===== src/rtl/armleo_burst_mux.sv =====
// Burst-locking N-to-1 mux placed behind an external round-robin arbiter.
// Optional burst-length cap: define ARMLEO_BURST_MUX_MAXBURST_EN (adds MAX_BURST, burst_trunc).
module armleo_burst_mux #(
    parameter int WIDTH = 4,
    parameter int DATA_WIDTH = 32,
    localparam int SEL_W = (WIDTH > 1) ? $clog2(WIDTH) : 1
`ifdef ARMLEO_BURST_MUX_MAXBURST_EN
    , parameter int MAX_BURST = 16
`endif
) (
    input  logic                        clk,
    input  logic                        rst_n,
    input  logic [WIDTH-1:0]            in_valid,
    output logic [WIDTH-1:0]            in_ready,
    input  logic [WIDTH*DATA_WIDTH-1:0] in_data,
    input  logic [WIDTH-1:0]            in_last,
    output logic [WIDTH-1:0]            arb_request,
    input  logic [WIDTH-1:0]            arb_grant,
    output logic                        out_valid,
    input  logic                        out_ready,
    output logic [DATA_WIDTH-1:0]       out_data,
    output logic                        out_last,
    output logic [SEL_W-1:0]            out_sel
`ifdef ARMLEO_BURST_MUX_MAXBURST_EN
    , output logic                      burst_trunc
`endif
);

    typedef enum logic {IDLE, LOCKED} state_t;

    state_t           state, state_next;
    logic [SEL_W-1:0] sel, sel_next;
    logic [SEL_W-1:0] grant_idx;
    logic             grant_any;
    logic             accept;
    logic             beat_last;

    // Descending scan so the lowest set grant bit is the one that sticks.
    always_comb begin
        grant_idx = '0;
        grant_any = 1'b0;
        for (int unsigned i = WIDTH; i > 0; i--) begin
            if (arb_grant[i-1]) begin
                grant_idx = SEL_W'(i - 1);
                grant_any = 1'b1;
            end
        end
    end

    assign accept = in_valid[sel] & in_ready[sel];

`ifdef ARMLEO_BURST_MUX_MAXBURST_EN
    localparam int CNT_W = $clog2(MAX_BURST + 1);

    logic [CNT_W-1:0] beat_cnt;
    logic             force_last;

    assign force_last = (beat_cnt == CNT_W'(MAX_BURST - 1));
    assign beat_last  = in_last[sel] | force_last;

    // Held at zero while idle, so every lock starts counting from zero.
    always_ff @(posedge clk) begin
        if (!rst_n || state == IDLE) begin
            beat_cnt <= '0;
        end else if (accept) begin
            beat_cnt <= beat_cnt + 1'b1;
        end
    end

    always_ff @(posedge clk) begin
        if (!rst_n) begin
            burst_trunc <= 1'b0;
        end else begin
            burst_trunc <= accept & force_last & ~in_last[sel];
        end
    end
`else
    assign beat_last = in_last[sel];
`endif

    always_ff @(posedge clk) begin
        if (!rst_n) begin
            state <= IDLE;
            sel   <= '0;
        end else begin
            state <= state_next;
            sel   <= sel_next;
        end
    end

    always_comb begin
        state_next = state;
        sel_next   = sel;
        if (state == IDLE) begin
            if (grant_any) begin
                state_next = LOCKED;
                sel_next   = grant_idx;
            end
        end else if (accept && beat_last) begin
            state_next = IDLE;
        end
    end

    // Requests are withheld while locked so the arbiter's rotation stays frozen.
    always_comb begin
        arb_request = '0;
        in_ready    = '0;
        if (rst_n) begin
            if (state == IDLE) begin
                arb_request = in_valid;
            end else begin
                in_ready[sel] = ~out_valid | out_ready;
            end
        end
    end

    always_ff @(posedge clk) begin
        if (!rst_n) begin
            out_valid <= 1'b0;
            out_data  <= '0;
            out_last  <= 1'b0;
            out_sel   <= '0;
        end else if (accept) begin
            out_valid <= 1'b1;
            out_data  <= in_data[sel*DATA_WIDTH +: DATA_WIDTH];
            out_last  <= beat_last;
            out_sel   <= sel;
        end else if (out_ready) begin
            out_valid <= 1'b0;
        end
    end

endmodule


===== config.mk =====
export PLATFORM = asap7
export DESIGN_NAME = armleo_burst_mux
export DESIGN_NICKNAME = d
export VERILOG_FILES = /design/src/rtl/armleo_burst_mux.sv
export SDC_FILE = /design/constraint.sdc
export NUM_CORES = 1
export LEC_CHECK = 0
export ABC_AREA = 1
export BUFFER_PORTS_ARGS = -buffer_cell BUFx2_ASAP7_75t_R
export CORE_AREA = 1 1 15.6 15.8
export CORNER = BC
export DETAILED_ROUTE_END_ITERATION = 16
export DIE_AREA = 0 0 16.6 16.8
export GPL_TIMING_DRIVEN = 0
export PLACE_DENSITY = 0.54
export SYNTH_ARGS = -nofsm -noshare
export SYNTH_HDL_FRONTEND = slang
export SYNTH_SLANG_ARGS = --single-unit

===== constraint.sdc =====
# times in ps, capacitances in fF
create_clock -name clk -period 200 [get_ports clk]
set_clock_uncertainty 15 [all_clocks]
set_input_delay 30 -clock clk [delete_from_list [all_inputs] [get_ports clk]]
set_output_delay 30 -clock clk [all_outputs]
set_load 0.5 [all_outputs]

==> reports/qor.csv, run 1 <==
stage;metric;value;unit
outcome;status;finished with violations;
outcome;violated checks;setup timing;
layout;commonest non-fill, non-tap cell in the layout;BUFx2;
synthesis;Simple-Gate Fraction of Synth Area;43.56;%
synthesis;Avg Inst Size Synth;0.1053;um^2
floorplan;num rows;54;
worst_setup_path;critical path class;reg2out;
layout;Util after Layout;35.33;%
layout;Finished Layout Cells;831;
power;VDD IR-drop max;0.005099;V
drt;vias per std cell;5.706;
placed_design;routability congestion estimate;0.5259;
clock_network;clock sinks;39;
synthesis;Yosys warnings;1;
clock_network;Root Driver;BUFx4;
clock_network;clk slew on worst S/H paths;19;ps
floorplan;num ports;187;
synthesis;compound-cell area share of the yosys netlist;24.18;%
timing;post-route minimum period;201.4;ps
timing;Relative slew margins;81.68;%
clock_network;H-tree levels;2;
worst_setup_path;Critical-path top delay cell;DFFHQNx1;
layout;P&R area growth vs syn;44.12;%
layout;final net count;865;
floorplan;Die Ht;16.80;um
timing;hold slack;5.227;ps
power;Switching Share;36.92;%
power;PwrDens;18230;nW/um^2
timing;max frequency;4.965;GHz
power;Pint;860.2;uW
worst_setup_path;cells along the critical path;NOR2x1, NOR3x2, AND3x1, BUFx3;
timing;Worst Tran Pin Value;58.62;ps
worst_hold_path;Min-Delay Path Class;in2reg;
floorplan;die width;16.60;um
synthesis;count of cell types in the netlist;20;
synthesis;part of the Yosys area used for sequential elements;21.90;%
timing;RSZ-0062 raised after global routing;true;
power;Comb pwr share;54.1;%
layout;FF+latch area;11.37;um^2
layout;Multi-input gate area;35.47;um^2
synthesis;largest cells by area after synthesis;DFFHQNx1 (22%), NAND2x1 (19%), OAI21x1 (16%);
clock_network;cts bufs inserted;5;
timing;Slew Viols, Final;0;
global_routing;largest net degree at the start of global routing;13;
power;P_leak;52.03;nW
worst_setup_path;CP Data Required Time;155;ps
clock_network;CTS tree;built;
run;maxcap violations;0;
floorplan;core box area;211.8;um^2
power;P_sw;503.6;uW
synthesis;Syn Nets;636;
worst_setup_path;Crit. End Element;output port;
power;Pwr Total;1.364;mW
timing;final worst slack;-1.416;ps
global_routing;vias in the first global route;4735;
timing;final hold violations;0;
clock_network;clk buf depth;2;
layout;most frequent cells in the layout;BUFx2 (200), NAND2x1 (109), OAI21x1 (73);
worst_setup_path;crit path launch type;flip-flop;
drt;routed length per instance;1.992;um
worst_setup_path;Arrival @ worst endpoint;156;ps
placed_design;Final HPWL DP;1236;um
synthesis;largest family of logic cells by synthesized area;simple AND/OR/NAND/NOR gates;
layout;layout cell share with drive strength beyond 1;47.03;%
placed_design;Port Buffers;185;
synthesis;xor/xnor cell area share of the yosys netlist;0;%
global_routing;Total GRT Usage;7.105;%
layout;layout filler cell count;1184;
floorplan;Die ar.;278.9;um^2
floorplan;initial core utilization;24.51;%
timing;count of final setup violators;4;
drt;final WL;1655;um
power;Reg power frac;26.2;%
synthesis;share of the synthesized area in the top cell type;21.90;%
drt;Post-DRT Antenna Nets;0;
timing;fin crit share;100.7;%
global_routing;total grt overflow;0;
synthesis;post-synth top area cell;DFFHQNx1;
synthesis;post-synthesis adder-cell area fraction;0;%
drt;total vias in the final route;4742;
drt;1st-iter DRT viols;36;
placed_design;Inst Count DP;786;
clock_network;Clock Latency Late Sink;45;ps
synthesis;flops & latches, synth;39;
synthesis;Post-Syn Area;51.92;um^2
worst_setup_path;CP max stage delay;44;ps
global_routing;first-pass GRT wire length;2454;um
worst_setup_path;flop2flop setup slack;0.4;ps
drt;drt pass-1 iters;2;
power;Clock power frac;19.7;%
worst_setup_path;crit path max fanout;5;
drt;DRC;0;
layout;# diodes;0;
synthesis;Cells after Synth;493;
## cell usage after synthesis
master / number
OA21x2: 1
INVx2: 2
NOR3x1: 1
BUFx6f: 8
OAI21x1: 73
BUFx4f: 2
BUFx2: 19
AND3x1: 8
NOR2x2: 1
DFFHQNx1: 39
NAND2x1: 111
BUFx3: 6
AO21x1: 33
OA211x2: 1
OR3x1: 1
AOI21x1: 8
NOR2x1: 70
INVx3: 1
INVx1: 43
AND2x2: 65
## final cells by class
type                            count  share of cell area [%]
Buffer                             34                   5.398
Tap cell                          108                   4.209
Multi-Input combinational cell    373                   47.41
Clock buffer                        8                   1.617
Sequential cell                    39                   15.20
Inverter                           46                   2.825
Timing Repair Buffer              223                   23.34
## kinds of logic (layout without fill, tap and decap cells)
logic type      count (synthesis)  in the layout
simple gates                  257            257
compound gates                116            116
buf+inv                        81            311
flops                          39             39
## through the flow
| step | setup slack [ps] | instance area [um^2] | TNS, ps |
|---|---|---|---|
| floorplan | 10.66 | 51.92 | 0 |
| global placement | -7.239 | 68.56 | -190.9 |
| detailed placement | -8.213 | 68.56 | -220.6 |
| CTS | 0.06088 | 72.81 | 0 |
| global route | -7.563 | 74.82 | -169.6 |
| finish | -1.416 | 74.82 | -3.563 |
## metal layers
layer  wire length [um]  GRT usage (%)
M5                  103          2.654
M7                    0              0
M6                    0              0
M3                  725          13.29
M4                  139          3.004
M2                  687          15.87
## power groups by stage
| stage | logic, mW | registers, mW | clock network, mW |
|---|---|---|---|
| finish | 0.737 | 0.358 | 0.269 |
| global placement | 0.661 | 0.368 | 0 |
| detailed placement | 0.662 | 0.368 | 0 |
| CTS | 0.716 | 0.357 | 0.275 |
| floorplan | 0.496 | 0.368 | 0 |
| global route | 0.778 | 0.359 | 0.283 |
## path summary, 6_finish.rpt
kind	from	end	depth (start not counted)
setup / recovery	out_valid	in_ready[0]	4
hold / removal	in_last[0]	state	6
setup reg to reg	sel[0]	out_data[12]	10
hold reg to reg	out_data[11]	out_data[11]	3
## worst max-delay path, delay by kind of cell (launching register included)
kind                   cells  cell delay [ps]
AND/OR/NAND/NOR            3               55
flip-flops                 1               44
buffers and inverters      1               12
## flip-flops by register name, indices dropped and copies added (netlist names)
signal,count
out_data,32
out_last,1
out_sel,2
out_valid,1
sel,2
state,1
## timing repair
item                                    in CTS  in global routing
endpoints found under the hold margin        6                  1
endpoints found under the setup margin      36                 41
hold buffers                                 7                  1
pin swaps                                    4                 10
cloned                                       2                  5
setup buffers                               17                  7
gates resized for setup                     18                 27
(Power assumes the default switching activity.)
==> inputs of run 2 (changes only) <==
Settings changed: CTS_BUF_LIST set to BUFx2_ASAP7_75t_R.
==> run 2 against run 1 <==
The run still ends with setup timing unresolved. Cell count did not move. First-iteration DRC count is 33% higher. Final area decreased by 0.99%. Register-to-register slack got worse by 5 ps. Flip-flop and latch count did not move. Non-clock buffer count did not move. Worst setup slack worse by 3.5 ps. Clock power down 46%. Routed wire length decreased by 0.54%. Core utilization down 0.35 points. Clock-buffer cell count shrank 3. Die area is the same. Largest power group unchanged.
==> reports/qor.csv, run 2 (same netlist as run 1, synthesis figures left out) <==
stage;metric;value;unit;change
timing;max frequency;4.879;GHz;-1.7%
worst_hold_path;Hold Path Stages;6;;unchanged
drt;routed length per instance;1.981;um;-0.54%
drt;drt pass-1 iters;2;;unchanged
layout;final net count;865;;unchanged
worst_setup_path;critical path class;reg2reg;;
floorplan;Die ar.;278.9;um^2;unchanged
worst_setup_path;cells along the critical path;BUFx6f, BUFx3, NAND2x1, AOI21x1, OAI21x1, BUFx6f, BUFx12f, OAI21x1, NOR2x1;;
placed_design;pre-CTS setup slack;-8.213;ps;unchanged
drt;DRC;0;;unchanged
layout;layout cell share with drive strength beyond 1;46.75;%;-0.28 points
floorplan;initial core utilization;24.51;%;unchanged
power;P_leak;50.99;nW;-2.0%
timing;final hold violations;0;;unchanged
layout;Largest register FFs;32;;unchanged
timing;RSZ-0062 raised after global routing;true;;
layout;Most flops, register;out_data;;
power;PwrDens;16720;nW/um^2;-8.3%
timing;post-route minimum period;204.9;ps;+3.531 ps
worst_setup_path;Critical-path top delay cell;DFFHQNx1;;
placed_design;Port Buffers;185;;unchanged
timing;count of final setup violators;32;;+28
timing;Worst Tran Pin Value;56.98;ps;-1.631 ps
timing;fin crit share;102.5;%;+1.8 points
timing;TNS Setup;-61.26;ps;-57.70 ps
layout;most frequent cells in the layout;BUFx2 (207), NAND2x1 (110), OAI21x1 (73);;
layout;Finished Layout Cells;831;;unchanged
floorplan;num ports;187;;unchanged
clock_network;clock sinks;39;;unchanged
clock_network;H-tree levels;2;;unchanged
timing;final worst slack;-4.947;ps;-3.531 ps
worst_setup_path;CP Data Required Time;219;ps;+64 ps
drt;1st-iter DRT viols;48;;+33%
clock_network;clk buf depth;2;;unchanged
global_routing;largest net degree at the start of global routing;13;;unchanged
outcome;violated checks;setup timing;;
floorplan;num rows;54;;unchanged
drt;total vias in the final route;4718;;-0.51%
placed_design;routability congestion estimate;0.5259;;unchanged
timing;Relative slew margins;82.19;%;+0.51 points
worst_setup_path;Arrival @ worst endpoint;224;ps;+67 ps
layout;Multi-input gate area;35.36;um^2;-0.33%
drt;vias per std cell;5.677;;-0.51%
worst_setup_path;CP max stage delay;49;ps;+5 ps
outcome;status;finished with violations;;
clock_network;Clock Latency Late Sink;42;ps;-2 ps
worst_hold_path;HP Start;in_last[0];;
global_routing;first-pass GRT wire length;2450;um;-0.16%
worst_setup_path;crit path max fanout;10;;+5
drt;Post-DRT Antenna Nets;0;;unchanged
placed_design;Final HPWL DP;1236;um;unchanged
worst_setup_path;worst r2r path cells;9;;-1
layout;FF+latch area;11.37;um^2;unchanged
worst_setup_path;crit path from;sel[0];;
layout;commonest non-fill, non-tap cell in the layout;BUFx2;;
worst_hold_path;end of the worst hold path;state;;
clock_network;cts bufs inserted;5;;unchanged
placed_design;Inst Count DP;786;;unchanged
timing;hold slack;6.178;ps;+0.9505 ps
floorplan;Die Ht;16.80;um;unchanged
layout;P&R area growth vs syn;42.69;%;
layout;layout filler cell count;1184;;unchanged
layout;largest registers;out_data x32, out_sel x2, sel x2;;
worst_setup_path;Crit Reg-Reg Endpoint;out_data[28];;
run;maxcap violations;0;;unchanged
worst_setup_path;crit path launch type;flip-flop;;
global_routing;total grt overflow;0;;unchanged
worst_hold_path;Min-Delay Path Class;in2reg;;
power;VDD IR-drop max;0.003300;V;-35%
layout;# diodes;0;;unchanged
clock_network;CTS tree;built;;
power;Pwr Total;1.239;mW;-9.2%
drt;final WL;1646;um;-0.54%
timing;Slew Viols, Final;0;;unchanged
global_routing;Total GRT Usage;7.090;%;-0.015 points
floorplan;core box area;211.8;um^2;unchanged
global_routing;vias in the first global route;4740;;+0.11%
clock_network;clk slew on worst S/H paths;30;ps;+11 ps
worst_setup_path;reg-to-reg startpoint;sel[0];;
worst_setup_path;flop2flop setup slack;-5;ps;-5 ps
worst_setup_path;Crit. End Element;flip-flop;;
floorplan;die width;16.60;um;unchanged
clock_network;Root Driver;BUFx2;;
run 2: changes by cell type in the layout (fill, tap and decap cells not counted), moves of 2 or more:
cell	previous run	this run
BUFx12	3	0
BUFx2	200	207
BUFx4	6	1
INVx2	2	4
run 2: worst max-delay path by stage:
stage / slack [ps] / end
after floorplan: 11 / out_data[10]
after global placement: -7 / out_data[12]
after detailed placement: -8 / out_data[12]
after CTS: -2 / out_data[12]
after global routing: -13 / out_data[28]
final: -5 / out_data[28]
run 2: cell type report:
cell class                 count  share of cell area, %
multi-input combinational    373                  47.73
buffer                        34                  5.648
inverter                      46                  2.834
tap                          108                  4.251
sequential                    39                  15.35
clock buffer                   5                 0.4920
clock inverter                 3                 0.2362
timing repair buffer         223                  23.46
run 2: repair_timing:
action / in CTS / in global routing
hold buffers: 7 / 1
gates cloned: 2 / 4
resized for setup: 23 / 23
endpoints found under the hold margin: 6 / 1
pin swaps: 6 / 8
setup buffers: 19 / 5
endpoints found under the setup margin: 36 / 41
run 2: power breakdown:
| group | leakage, nW | switching (mW) | internal, mW | total (mW) |
|---|---|---|---|---|
| logic | 44.3 | 0.383 | 0.352 | 0.736 |
| registers | 6.37 | 0.0109 | 0.347 | 0.358 |
| clock network | 0.315 | 0.107 | 0.0390 | 0.146 |
| total | 51.0 | 0.501 | 0.738 | 1.24 |
run 2: layer usage:
layer  GRT usage, %  vias up  wire length, um
M3            13.32      268              725
M1                -     1981                -
M6                0        0                0
M4            3.004      112              139
M5            2.639        0              103
M2            15.76     2357              678
M7                0        -                0
run 2: per-stage QoR:
| stage | cell area [um^2] | util, % |
|---|---|---|
| after floorplan | 51.92 | - |
| after detailed placement | 68.56 | 32.37 |
| after global placement | 68.56 | 32.37 |
| after CTS | 72.21 | 34.10 |
| after global routing | 74.08 | 34.98 |
| final | 74.08 | 34.98 |
run 2: critical path, delay by kind of cell (launching register included):
kind | cells | cell delay (ps)
flip-flops | 1 | 49
AO/OA/AOI/OAI | 3 | 33
buffers and inverters | 4 | 71
AND/OR/NAND/NOR | 2 | 22
